**config.mk**
```make
export PLATFORM = asap7
export DESIGN_NAME = local_store_sequencer
export DESIGN_NICKNAME = d
export VERILOG_FILES = /design/src/rtl/local_store_sequencer_pkg.sv /design/src/rtl/local_store_sequencer_seq_counter.sv /design/src/rtl/local_store_sequencer.sv
export SDC_FILE = /design/constraint.sdc
export NUM_CORES = 1
export LEC_CHECK = 0
export BUFFER_PORTS_ARGS = -buffer_cell BUFx3_ASAP7_75t_R
export CORE_MARGIN = 1
export CORE_UTILIZATION = 63
export CORNER = TC
export DETAILED_ROUTE_END_ITERATION = 12
export GPL_TIMING_DRIVEN = 0
export HOLD_SLACK_MARGIN = 15.0
export PLACE_DENSITY = 0.95
export SYNTH_ARGS = -nofsm -noshare
export SYNTH_HDL_FRONTEND = slang
export SYNTH_HIERARCHICAL = 1
export SYNTH_MINIMUM_KEEP_SIZE = 0
export SYNTH_SLANG_ARGS = --single-unit
```
**constraint.sdc**
```tcl
# times in ps, capacitances in fF
create_clock -name CLK -period 680 [get_ports CLK]
set_clock_uncertainty 10 [all_clocks]
set_input_delay 34 -clock CLK [delete_from_list [all_inputs] [get_ports CLK]]
set_output_delay 34 -clock CLK [all_outputs]
set_load 0.5 [all_outputs]
```
**src/rtl/local_store_sequencer_pkg.sv**
```systemverilog
// Shared definitions for the local store sequencer: store-FSM control codes
// and the sequencer state encoding.
package local_store_sequencer_pkg;

    localparam logic [2:0] CODE_INIT      = 3'b000;
    localparam logic [2:0] CODE_HOLD      = 3'b001;
    localparam logic [2:0] CODE_INCR      = 3'b010;
    localparam logic [2:0] CODE_JUMP      = 3'b011;
    localparam logic [2:0] CODE_SET_K_ROW = 3'b100;
    localparam logic [2:0] CODE_SET_K_COL = 3'b101;
    localparam logic [2:0] CODE_SET_N_ROW = 3'b110;
    localparam logic [2:0] CODE_SET_N_COL = 3'b111;

    typedef enum logic [3:0] {
        S_IDLE  = 4'd0,
        S_SKR   = 4'd1,
        S_SKC   = 4'd2,
        S_SNR   = 4'd3,
        S_SNC   = 4'd4,
        S_INIT0 = 4'd5,
        S_LDK   = 4'd6,
        S_LDN   = 4'd7,
        S_INIT1 = 4'd8,
        S_CMP   = 4'd9,
        S_DONE  = 4'd10
    } state_e;

endpackage

```
**src/rtl/local_store_sequencer_seq_counter.sv**
```systemverilog
// Unsigned A-bit up-counter with synchronous clear (priority over enable)
// and a terminal-count compare against a limit input.
module seq_counter
    import local_store_sequencer_pkg::*;
#(
    parameter int A = 7
) (
    input  logic         clk_i,
    input  logic         rst_i,
    input  logic         clr_i,
    input  logic         en_i,
    input  logic [A-1:0] lim_i,
    output logic         at_lim_o
);

    localparam logic [A-1:0] ONE = {{(A-1){1'b0}}, 1'b1};

    logic [A-1:0] cnt_q;
    logic [A-1:0] cnt_d;

    // Next count: clear wins over increment
    always_comb begin
        cnt_d = cnt_q;
        if (clr_i) begin
            cnt_d = {A{1'b0}};
        end else if (en_i) begin
            cnt_d = cnt_q + ONE;
        end else begin
            cnt_d = cnt_q;
        end
    end

    // Count register
    always_ff @(posedge clk_i) begin
        if (rst_i) begin
            cnt_q <= {A{1'b0}};
        end else begin
            cnt_q <= cnt_d;
        end
    end

    assign at_lim_o = (cnt_q == lim_i);

endmodule

```
**src/rtl/local_store_sequencer.sv**
```systemverilog
// Per-PE sequencer driving the local store controller: programs offsets,
// loads kernel/neuron stores from a stream, then sweeps compute addresses.
module local_store_sequencer
    import local_store_sequencer_pkg::*;
#(
    parameter int depth  = 2,
    parameter int A      = 7,
    parameter int CTR_IP = 8
) (
    input  logic              CLK,
    input  logic              RST,
    input  logic              start,
    input  logic [depth-1:0]  cfgKRowOfst,
    input  logic [depth-1:0]  cfgKColOfst,
    input  logic [depth-1:0]  cfgNRowOfst,
    input  logic [depth-1:0]  cfgNColOfst,
    input  logic [A-1:0]      cfgKLen,
    input  logic [A-1:0]      cfgNLen,
    input  logic [A-1:0]      cfgOutRows,
    input  logic [A-1:0]      cfgOutCols,
    input  logic              inValid,
    output logic              inReady,
    output logic              loadTarget,
    input  logic              computeEn,
    output logic [CTR_IP-1:0] controlSignal,
    output logic [depth-1:0]  initSettings,
    output logic              macValid,
    output logic              busy,
    output logic              done
);

    localparam logic [A-1:0] ONE  = {{(A-1){1'b0}}, 1'b1};
    localparam logic [A-1:0] ZERO = {A{1'b0}};

    state_e           state_q, state_d;
    logic [depth-1:0] k_row_q, k_col_q, n_row_q, n_col_q;
    logic [A-1:0]     k_len_q, n_len_q, rows_q, cols_q;
    logic             row_end_q;

    logic [2:0]   k_ctrl_s, n_ctrl_s;
    logic         k_wr_s, n_wr_s;
    logic         ld_active_s, ld_last_s, ld_tc_s, c_last_s, r_last_s;
    logic         cmp_s, incr_s, jump_s, finish_s, sweep_s;
    logic [A-1:0] ld_lim_s;

    // State and job configuration capture
    always_ff @(posedge CLK) begin
        if (RST) begin
            state_q <= S_IDLE;
            k_row_q <= {depth{1'b0}};
            k_col_q <= {depth{1'b0}};
            n_row_q <= {depth{1'b0}};
            n_col_q <= {depth{1'b0}};
            k_len_q <= ZERO;
            n_len_q <= ZERO;
            rows_q  <= ZERO;
            cols_q  <= ZERO;
        end else begin
            state_q <= state_d;
            if (state_q == S_IDLE && start) begin
                k_row_q <= cfgKRowOfst;
                k_col_q <= cfgKColOfst;
                n_row_q <= cfgNRowOfst;
                n_col_q <= cfgNColOfst;
                k_len_q <= cfgKLen;
                n_len_q <= cfgNLen;
                rows_q  <= cfgOutRows;
                cols_q  <= cfgOutCols;
            end
        end
    end

    assign sweep_s     = (rows_q != ZERO) && (cols_q != ZERO);
    assign ld_active_s = (state_q == S_LDK) || (state_q == S_LDN);
    assign ld_lim_s    = (state_q == S_LDN) ? (n_len_q - ONE) : (k_len_q - ONE);
    assign ld_last_s   = ld_active_s && inValid && ld_tc_s;

    // row_end_q marks that the current row's columns are exhausted; the next
    // enabled sweep cycle is then a JUMP rather than an INCR.
    assign cmp_s    = (state_q == S_CMP);
    assign incr_s   = cmp_s && computeEn && !row_end_q;
    assign jump_s   = cmp_s && computeEn && row_end_q;
    assign finish_s = incr_s && c_last_s && r_last_s;

    seq_counter #(.A(A)) u_ld_cnt (
        .clk_i    (CLK),
        .rst_i    (RST),
        .clr_i    (!ld_active_s || ld_last_s),
        .en_i     (inValid),
        .lim_i    (ld_lim_s),
        .at_lim_o (ld_tc_s)
    );

    seq_counter #(.A(A)) u_col_cnt (
        .clk_i    (CLK),
        .rst_i    (RST),
        .clr_i    (!cmp_s || (incr_s && c_last_s)),
        .en_i     (incr_s),
        .lim_i    (cols_q - ONE),
        .at_lim_o (c_last_s)
    );

    seq_counter #(.A(A)) u_row_cnt (
        .clk_i    (CLK),
        .rst_i    (RST),
        .clr_i    (!cmp_s),
        .en_i     (jump_s),
        .lim_i    (rows_q - ONE),
        .at_lim_o (r_last_s)
    );

    // End-of-row flag for the sweep
    always_ff @(posedge CLK) begin
        if (RST) begin
            row_end_q <= 1'b0;
        end else if (!cmp_s || jump_s) begin
            row_end_q <= 1'b0;
        end else if (incr_s && c_last_s) begin
            row_end_q <= 1'b1;
        end else begin
            row_end_q <= row_end_q;
        end
    end

    // Next-state and combinational output decode
    always_comb begin
        state_d      = state_q;
        k_ctrl_s     = CODE_HOLD;
        n_ctrl_s     = CODE_HOLD;
        k_wr_s       = 1'b0;
        n_wr_s       = 1'b0;
        initSettings = {depth{1'b0}};
        inReady      = 1'b0;
        loadTarget   = 1'b0;
        macValid     = 1'b0;
        case (state_q)
            S_IDLE: begin
                if (start) begin
                    state_d = S_SKR;
                end else begin
                    state_d = S_IDLE;
                end
            end
            S_SKR: begin
                k_ctrl_s     = CODE_SET_K_ROW;
                initSettings = k_row_q;
                state_d      = S_SKC;
            end
            S_SKC: begin
                k_ctrl_s     = CODE_SET_K_COL;
                initSettings = k_col_q;
                state_d      = S_SNR;
            end
            S_SNR: begin
                n_ctrl_s     = CODE_SET_N_ROW;
                initSettings = n_row_q;
                state_d      = S_SNC;
            end
            S_SNC: begin
                n_ctrl_s     = CODE_SET_N_COL;
                initSettings = n_col_q;
                state_d      = S_INIT0;
            end
            S_INIT0: begin
                k_ctrl_s = CODE_INIT;
                n_ctrl_s = CODE_INIT;
                if (k_len_q != ZERO) begin
                    state_d = S_LDK;
                end else if (n_len_q != ZERO) begin
                    state_d = S_LDN;
                end else if (sweep_s) begin
                    state_d = S_CMP;
                end else begin
                    state_d = S_DONE;
                end
            end
            S_LDK: begin
                inReady = 1'b1;
                if (inValid) begin
                    k_ctrl_s = CODE_INCR;
                    k_wr_s   = 1'b1;
                end else begin
                    k_ctrl_s = CODE_HOLD;
                end
                if (ld_last_s) begin
                    state_d = (n_len_q != ZERO) ? S_LDN : S_INIT1;
                end else begin
                    state_d = S_LDK;
                end
            end
            S_LDN: begin
                inReady    = 1'b1;
                loadTarget = 1'b1;
                if (inValid) begin
                    n_ctrl_s = CODE_INCR;
                    n_wr_s   = 1'b1;
                end else begin
                    n_ctrl_s = CODE_HOLD;
                end
                if (ld_last_s) begin
                    state_d = S_INIT1;
                end else begin
                    state_d = S_LDN;
                end
            end
            S_INIT1: begin
                k_ctrl_s = CODE_INIT;
                n_ctrl_s = CODE_INIT;
                state_d  = sweep_s ? S_CMP : S_DONE;
            end
            S_CMP: begin
                if (incr_s) begin
                    k_ctrl_s = CODE_INCR;
                    n_ctrl_s = CODE_INCR;
                    macValid = 1'b1;
                end else if (jump_s) begin
                    k_ctrl_s = CODE_JUMP;
                    n_ctrl_s = CODE_JUMP;
                end else begin
                    k_ctrl_s = CODE_HOLD;
                    n_ctrl_s = CODE_HOLD;
                end
                state_d = finish_s ? S_DONE : S_CMP;
            end
            S_DONE: begin
                state_d = S_IDLE;
            end
            default: begin
                state_d = S_IDLE;
            end
        endcase
    end

    assign controlSignal = {k_ctrl_s, k_wr_s, n_ctrl_s, n_wr_s};
    assign busy          = (state_q != S_IDLE);
    assign done          = (state_q == S_DONE);

endmodule

```
# After elaboration in Yosys (flattened, before gate mapping)
# Cells that the tools add are included.
# classes
bitwise_logic	1
reduce_logical	28
muxes	23
addsub	7
eq_ne	13
# op_table
cell	n
one-hot mux 4 bit (10 select lines)	1
one-hot mux 3 bit (5 select lines)	2
nonzero test 7 bit	4
subtractor 7 x 1 -> 7 bit, second input constant	4
adder 7 x 1 -> 7 bit, second input constant	3
equality test 7 bit	3
two-way mux 4 bit	5
equality test 4 x 3 -> 1 bit, second input constant	4
equality test 4 bit, second input constant	3
OR reduction 2 bit	6
two-way mux 2 bit	5
logical AND 1 bit	9
equality test 4 x 2 -> 1 bit, second input constant	2
two-way mux 1 bit	8
one-hot mux 2 bit (4 select lines)	1
two-way mux 7 bit	1
equality test 4 x 1 -> 1 bit, second input constant	1
zero test 4 bit	1
logical OR 1 bit	4
nonzero test 4 bit	1
zero test 1 bit	3
NOT 1 bit	1
# totals
regBits	62
input_bits	41
wordCells	85
output_inout_bits	15

# Longest topological paths before layout
# Gate-level depths: netlist of run 1.
# depth
ltp_word	7
mapped_depth	16
depth_no_buf	14

# Hierarchy
# The synthesis of run 1 kept the hierarchy.
# by_module_without_submodules
mod	area_each_um2	seq_area_each_um2	instances	cells_per_inst
local_store_sequencer	36.537	11.956	1	283
seq_counter	5.672	2.041	3	40

# Least setup slack after synthesis of run 1
# Ideal clock, no wire load.
# synth_path
path_type	reg2reg
from	register state_q[1]
to	register u_ld_cnt.cnt_q[4]
required_ps	663.2
setup_time_ps	6.8
path_stages_with_launch	15
path_buffers	2
period_less_slack_ps	474.1
arrival_time_ps	457.3
slack_ps	205.9
path_cell_list	DFFHQNx1 > BUFx6f > OR2x6 > OR3x1 > BUFx6f > AND2x2 > AO21x1 > XNOR2x1 > XOR2x2 > AND4x1 > AND4x1 > AND5x1 > OR3x1 > NOR2x1 > OA211x2
# synth_between
elab_chain_cells	6
word_cells_on_any_way	10
classes_between	eq/ne: 3; mux: 1; reduce/logical: 6
# synth_lines
item	line	source
from (decl)	local_store_sequencer.sv:35	state_e state_q, state_d;
from (signal assigned)	local_store_sequencer.sv:59	state_q <= state_d;
equality test 4 x 3 -> 1 bit	local_store_sequencer.sv:75	assign ld_lim_s = (state_q == S_LDN) ? (n_len_q - ONE) : (k_len_q - ONE);
two-way mux 7 bit	local_store_sequencer.sv:75	
via ld_lim_s[2]	local_store_sequencer.sv:44	logic [A-1:0] ld_lim_s;
equality test 7 bit	local_store_sequencer_seq_counter.sv:42	assign at_lim_o = (cnt_q == lim_i);
via ld_tc_s	local_store_sequencer.sv:42	logic ld_active_s, ld_last_s, ld_tc_s, c_last_s, r_last_s;
logical AND 1 bit	local_store_sequencer.sv:76	assign ld_last_s = ld_active_s && inValid && ld_tc_s;
logical OR 1 bit	local_store_sequencer.sv:88	.clr_i (!ld_active_s || ld_last_s),
OR reduction 2 bit (no source line)	n/a	
to (signal assigned)	local_store_sequencer_seq_counter.sv:36	cnt_q <= {A{1'b0}};
to (signal assigned)	local_store_sequencer_seq_counter.sv:38	cnt_q <= cnt_d;
to (decl)	local_store_sequencer_seq_counter.sv:18	logic [A-1:0] cnt_q;
# The timed path passes the listed nets, and every way through them passes these cells.
# A chain may end at the register's enable or synchronous reset.

# Worst setup path in the final report of run 1
# layout_path
from	register state_q[3]
to	register u_ld_cnt.cnt_q[4]
# Same word-level chain as after synthesis.

==> results.cfg, run 1 <==
[status]
status = completed

[yosys]
async_reset_ff_share_pct = 0
yosysWarningCount = 35
synthesis.nets = 444
yosys.area.top_type = DFFHQNx1
avgSynthCellArea_um2 = 0.133
synth-main-ff-cell = DFFHQNx1
ys_types = 36
ys_seq_area_share_pct = 33.8
synth_area_um2 = 53.6
yosysTopAreaCellShare_pct = 33.8
netlist_instances = 403
synth.area.top_cells = DFFHQNx1, OA211x2, NAND2x1
synth-seq-cells = 62

[sta]
rsz0062_at_grt = no
fin_tns_setup_ps = 0
min_period_over_period_pct = 77.0
drv_slew = 0
max-slew-margin-rel_pct = 75.8
worst_pin_slew_ps = 77.5
setup_viol = 0
period_needed_ps = 524
fmax_mhz = 1910
hold_violations = 0
whs_ps = 16.3

[grt]
grtUsageTotal_pct = 13.2
grt_overflow = 0
grt_max_degree = 13
grt_pass1_vias = 4356
grt_pass1_wl_mm = 2.11

[setup_path]
crit_family = simple AND/OR/NAND/NOR gates
worst_path_largest_cell_delay_ps = 57
crit_buf_inv = 3
cp_data_arrival_time_ps = 577
reg2reg_from = state_q[3]
end_kind = flip-flop
cp-endpoint = u_ld_cnt/cnt_q[4]
critPathLaunch = state_q[3]
critPathRequiredTime_ps = 733
crit_slowest_cell = DFFHQNx1
worst-path-max-fanout = 10
rrSetupSlack_ps = 156
worstSetupPathType = reg2reg
start_kind = flip-flop
r2r_cells = 14
path_cells = BUFx3 > INVx2 > OR3x1 > BUFx6f > AND2x2 > AO21x1 > XNOR2x1 > XOR2x2 > AND4x1 > AND4x1 > AND5x1 > OR3x1 > NOR2x1 > OA211x2
reg2reg_to = u_ld_cnt/cnt_q[4]
cp.depth = 14

[floorplanning]
die_area_um2 = 126
rows = 33
start_util_pct = 65.5
core_um2 = 81.8
die_h_um = 11.2
pin_count = 56
die_w_um = 11.2

[route]
top_layer_used = M6
drt-initial-drc-count = 150
dr_wl_m4_um = 195
final_antenna_net_count = 0
dr.pass1.iters = 4
vias = 4961
drt-m2-wl_um = 476
drt-total-wl_mm = 1.57
routed_via_density = 7.74
routedWlPerCell_um = 2.45
route.detailed.drc = 0
m3_length_um = 813

[power]
seq_power_share_pct = 34.2
vdd_drop_max_v = 0.00223
powerDensity_nw_per_um2 = 5860
p_int_mw = 0.278
p_leak_nw = 65.5
power_frac_clock_pct = 26.5
pwr-share-comb_pct = 39.2
p_sw_share_pct = 32.1
switchingPower_mw = 0.132

[clock_tree]
clock_latency_ps = 68
clock_sink_count = 62
cts_root_buf = BUFx2
cts_tree = built
clk_pin_slew_worst_paths_ps = 44
cts_buffer_depth = 2
h-tree-depth = 3
cts_buffers = 9
cts_setup_buffers = 0

[finish]
antenna_cells = 0
stdcell_area_um2 = 70.0
areaGrowthSynthToFinish_pct = 30.7
n_fill_cell = 261
drive_above_1_share_pct = 56.5
nets = 611

[run]
cap_violations = 0

[place]
gp_congestion = 0.606
port_buffers = 55
placed_area_um2 = 60.3
hpwl_um = 793

[hold_path]
min_path_type = in2reg
## sequential cells by signal, summed over array words and instances (netlist names)
signal,count
cols_q,7
k_col_q,2
k_len_q,7
k_row_q,2
n_col_q,2
n_len_q,7
n_row_q,2
row_end_q,1
rows_q,7
state_q,4
u_col_cnt/cnt_q,7
u_ld_cnt/cnt_q,7
u_row_cnt/cnt_q,7
## worst min path at each step
stage,startpoint,to,slack [ps],depth (start not counted)
floorplan,inValid,u_ld_cnt/cnt_q[0],35,1
global placement,inValid,u_ld_cnt/cnt_q[0],57,2
detailed placement,inValid,u_ld_cnt/cnt_q[0],57,2
CTS,cfgNLen[1],n_len_q[1],15,4
global route,cfgNLen[4],n_len_q[4],14,4
finish,cfgNLen[4],n_len_q[4],16,4
## metrics by stage
| step | utilization, % | power (mW) | std cells | worst slack, ps |
|---|---|---|---|---|
| floorplan | - | 0.263 | 403 | 206 |
| global placement | 73.7 | 0.283 | 524 | 185 |
| detailed placement | 73.7 | 0.285 | 524 | 182 |
| CTS | 83.6 | 0.395 | 619 | 170 |
| global route | 85.6 | 0.415 | 641 | 148 |
| finish | 85.6 | 0.410 | 641 | 156 |
## layer usage
| layer | vias up | track usage (%) |
|---|---|---|
| M6 | 0 | 0 |
| M7 | - | 0 |
| M5 | 8 | 4.99 |
| M3 | 535 | 28.4 |
| M2 | 2560 | 26.9 |
| M1 | 1760 | - |
| M4 | 98 | 3.94 |
## tightest hold or removal path, delay by kind of cell
kind                   cells  cell delay, ps
buffers and inverters      3              49
AOI/OAI and AO/OA          1              31
## Yosys cell counts (2+ instances only)
cell type / count
NOR2x1: 10
AOI21x1: 7
BUFx6f: 3
AND2x2: 12
OA21x2: 12
AO32x1: 2
XOR2x2: 25
XNOR2x1: 2
AND5x1: 3
OR4x1: 4
AO21x1: 16
OAI21x1: 10
BUFx3: 6
NAND2x1: 50
INVx2: 2
AND2x4: 4
AND3x1: 28
DFFHQNx1: 62
AND3x2: 3
OA211x2: 42
AND4x1: 18
OR3x1: 17
OR5x1: 3
XNOR2x2: 13
OR2x2: 8
BUFx2: 16
OA31x2: 2
INVx1: 15
## cells by family (layout without fill, tap and decap cells)
kind of cell / count (synthesis) / count (layout) / synth area share [%]
XOR/XNOR: 41 / 41 / 12.4
AO/OA/AOI/OAI: 96 / 96 / 20.3
AND/OR/NAND/NOR: 161 / 161 / 27.9
flip-flops: 62 / 62 / 33.8
buffers and inverters: 43 / 215 / 5.69
## power groups by stage
| stage | Sequential, mW | Clock [mW] | Combinational, mW |
|---|---|---|---|
| after floorplan | 0.142 | 0 | 0.121 |
| after global placement | 0.143 | 0 | 0.139 |
| after detailed placement | 0.143 | 0 | 0.141 |
| after CTS | 0.139 | 0.106 | 0.151 |
| after global routing | 0.141 | 0.111 | 0.164 |
| final | 0.140 | 0.109 | 0.161 |
## placed cells by master, fill, tap and decap left out, types with 3 or more instances in the layout
| master | count |
|---|---|
| BUFx2 | 127 |
| DFFHQNx1 | 62 |
| BUFx3 | 61 |
| NAND2x1 | 50 |
| OA211x2 | 42 |
| AND3x1 | 28 |
| XOR2x2 | 25 |
| AND4x1 | 18 |
| OR3x1 | 17 |
| AO21x1 | 16 |
| INVx1 | 15 |
| XNOR2x2 | 13 |
| AND2x2 | 12 |
| OA21x2 | 12 |
| NOR2x1 | 10 |
| OAI21x1 | 10 |
| OR2x2 | 8 |
| AOI21x1 | 7 |
| AND2x4 | 4 |
| OR4x1 | 4 |
| BUFx6f | 3 |
| AND5x1 | 3 |
| BUFx24 | 3 |
| OR5x1 | 3 |
| AND3x2 | 3 |
## layout make-up
class | count | area [um^2] | area share, %
flip-flops and latches | 62 | 18.1 | 25.8
well taps | 66 | 1.92 | 2.75
clock inverters | 3 | 0.306 | 0.437
inverters | 18 | 0.919 | 1.31
plain buffers | 25 | 2.13 | 3.04
multi-input cells | 298 | 32.4 | 46.3
repair buffers | 156 | 12.2 | 17.4
clock buffers | 13 | 2.04 | 2.92
## what timing repair did
action	CTS	global route
resized for setup	0	0
setup endpoints to repair	0	0
hold buffers	79	22
endpoints found under the hold margin	59	23
(Power assumes the default switching activity.)
==> run 2: changes to the inputs <==
--- a/config.mk
+++ b/config.mk
@@ -7,12 +7,12 @@
 export LEC_CHECK = 0
 export BUFFER_PORTS_ARGS = -buffer_cell BUFx3_ASAP7_75t_R
 export CORE_MARGIN = 1
-export CORE_UTILIZATION = 63
+export CORE_UTILIZATION = 53
 export CORNER = TC
 export DETAILED_ROUTE_END_ITERATION = 12
 export GPL_TIMING_DRIVEN = 0
 export HOLD_SLACK_MARGIN = 15.0
-export PLACE_DENSITY = 0.95
+export PLACE_DENSITY = 0.9
 export SYNTH_ARGS = -nofsm -noshare
 export SYNTH_HDL_FRONTEND = slang
 export SYNTH_HIERARCHICAL = 1
==> constraint.sdc (replaced) <==
# times in ps, capacitances in fF
create_clock -name CLK -period 445 [get_ports CLK]
set_clock_uncertainty 10 [all_clocks]
set_input_delay 22.25 -clock CLK [delete_from_list [all_inputs] [get_ports CLK]]
set_output_delay 22.25 -clock CLK [all_outputs]
set_load 0.5 [all_outputs]
==> run 2 against run 1 <==
Against the previous run:
- via count down 5.7%
- worst hold slack improved by 4.8 ps
- combinational power grew 61%
- design area rose by 3.5%
- sequential power grew 52%
- the flow now finishes with violations (setup timing)
- critical endpoint unchanged
- largest cell class unchanged
- global-route usage is 2.3 points lower
- die area is 15% higher
- first-iteration DRC count is 41% lower
- count of clock-buffer cells in the layout is the same
- non-clock buffer count rose by 35
==> results.cfg, run 2 (synthesis results as in run 1) <==
[floorplanning]
die_area_um2 = 145
core_um2 = 97.1
start_util_pct = 55.1
pin_count = 56
rows = 36
die_h_um = 12.1
die_w_um = 12.1

[sta]
fmax_mhz = 2150
fin_tns_setup_ps = -161
period_needed_ps = 465
whs_ps = 21.1
drv_slew = 0
setup_slack_ps = -20.3
max-slew-margin-rel_pct = 74.6
rsz0062_at_grt = yes
min_period_over_period_pct = 105
worst_pin_slew_ps = 81.4
hold_violations = 0
setup_viol = 11

[grt]
grt_max_degree = 11
grtUsagem3_pct = 23.0
grt_overflow = 0
grt_pass1_vias = 4518
grtUsageTotal_pct = 10.9
grt_pass1_wl_mm = 2.08
m4_usage_pct = 3.56
grt_busiest_layer = M3
grt_use_m2_pct = 22.3

[clock_tree]
cts_tree = built
clock_sink_count = 62
h-tree-depth = 3
clk_pin_slew_worst_paths_ps = 31
cts_buffers = 9
clock_latency_ps = 65
cts_buffer_depth = 2
cts_root_buf = BUFx2

[power]
vdd_drop_max_v = 0.00269
p_sw_share_pct = 32.5
pwr-share-comb_pct = 45.5
power_frac_clock_pct = 17.1
p_leak_nw = 69.4
p_int_mw = 0.384
fin_total_pwr_mw = 0.569
seq_power_share_pct = 37.4
powerDensity_nw_per_um2 = 7860
switchingPower_mw = 0.185

[place]
gp_congestion = 0.598
hpwl_um = 825
port_buffers = 55

[status]
status = complete, but fails checks
violations = setup timing

[hold_path]
min_path_type = in2reg

[finish]
antenna_cells = 0
layout_commonest_cell = BUFx2
final_util_pct = 74.6
nets = 646
drive_above_1_share_pct = 59.5
n_fill_cell = 378
areaGrowthSynthToFinish_pct = 35.3
final_cell_mix = BUFx2, BUFx3, DFFHQNx1, NAND2x1, OA211x2

[setup_path]
worst-path-max-fanout = 8
start_kind = flip-flop
cp_data_arrival_time_ps = 515
end_kind = flip-flop
worstSetupPathType = reg2reg
critPathRequiredTime_ps = 494

[route]
routedWlPerCell_um = 1.92
routed_via_density = 6.86
vias = 4678
drt-initial-drc-count = 88
drt-total-wl_mm = 1.31
route.detailed.drc = 0
final_antenna_net_count = 0
dr.pass1.iters = 4

[run]
cap_violations = 0
==> run 2: worst paths after layout <==
kind / end / cells after the start / slack [ps] / from
max: u_ld_cnt/cnt_q[4] / 14 / -20 / state_q[1]
min: row_end_q / 4 / 21 / computeEn
max reg2reg: u_ld_cnt/cnt_q[4] / 14 / -20 / state_q[1]
min reg2reg: u_col_cnt/cnt_q[2] / 2 / 61 / u_col_cnt/cnt_q[2]
==> run 2: layout make-up <==
class | instances | area (um^2) | area share (%)
Clock buffer | 13 | 1.04 | 1.43
Multi-Input combinational cell | 298 | 32.8 | 45.3
Buffer | 25 | 2.20 | 3.04
Tap cell | 72 | 2.10 | 2.90
Timing Repair Buffer | 191 | 15.0 | 20.7
Clock inverter | 3 | 0.219 | 0.302
Inverter | 18 | 0.977 | 1.35
Sequential cell | 62 | 18.1 | 25.0
==> run 2: metal layers <==
| layer | wire length, um | share of wire (%) | vias to the layer above |
|---|---|---|---|
| M1 | - | - | 1829 |
| M2 | 443 | 34 | 2440 |
| M3 | 680 | 52 | 347 |
| M4 | 124 | 9.5 | 60 |
| M5 | 58 | 4.4 | 2 |
| M6 | 0 | 0 | 0 |
| M7 | 0 | 0 | - |
==> run 2: power by group through the flow <==
stage | combinational [mW] | clock, mW | sequential, mW
after global routing | 0.269 | 0.102 | 0.214
after CTS | 0.248 | 0.0958 | 0.212
after floorplan | 0.186 | 0 | 0.216
after detailed placement | 0.217 | 0 | 0.220
after global placement | 0.214 | 0 | 0.219
final | 0.259 | 0.0971 | 0.213
==> run 2: worst max-delay path, cell delays in order (launching register included) <==
cell      delay (ps)
DFFHQNx1          58
BUFx6f            25
OR2x6             26
OR3x1             30
BUFx6f            25
AND2x4            21
AO21x1            26
XNOR2x1           23
XOR2x2            34
AND4x1            27
AND4x1            32
AND5x2            39
OR3x1             26
NOR2x2            18
OA211x2           39
==> run 2: timing repair <==
action	in CTS	in global routing
setup buffers	5	9
hold endpoints to repair	60	26
endpoints found under the setup margin	10	10
gates cloned	0	0
pin swaps	11	5
gates resized for setup	7	2
hold buffers	111	11
==> run 2: stage by stage <==
stage,setup WS (ps),instance area [um^2],cells
after floorplan,-0.985,53.8,403
after global placement,-21.8,60.8,530
after detailed placement,-23.6,60.8,530
after CTS,-21.4,70.8,662
after global routing,-29.6,72.4,682
final,-20.3,72.4,682
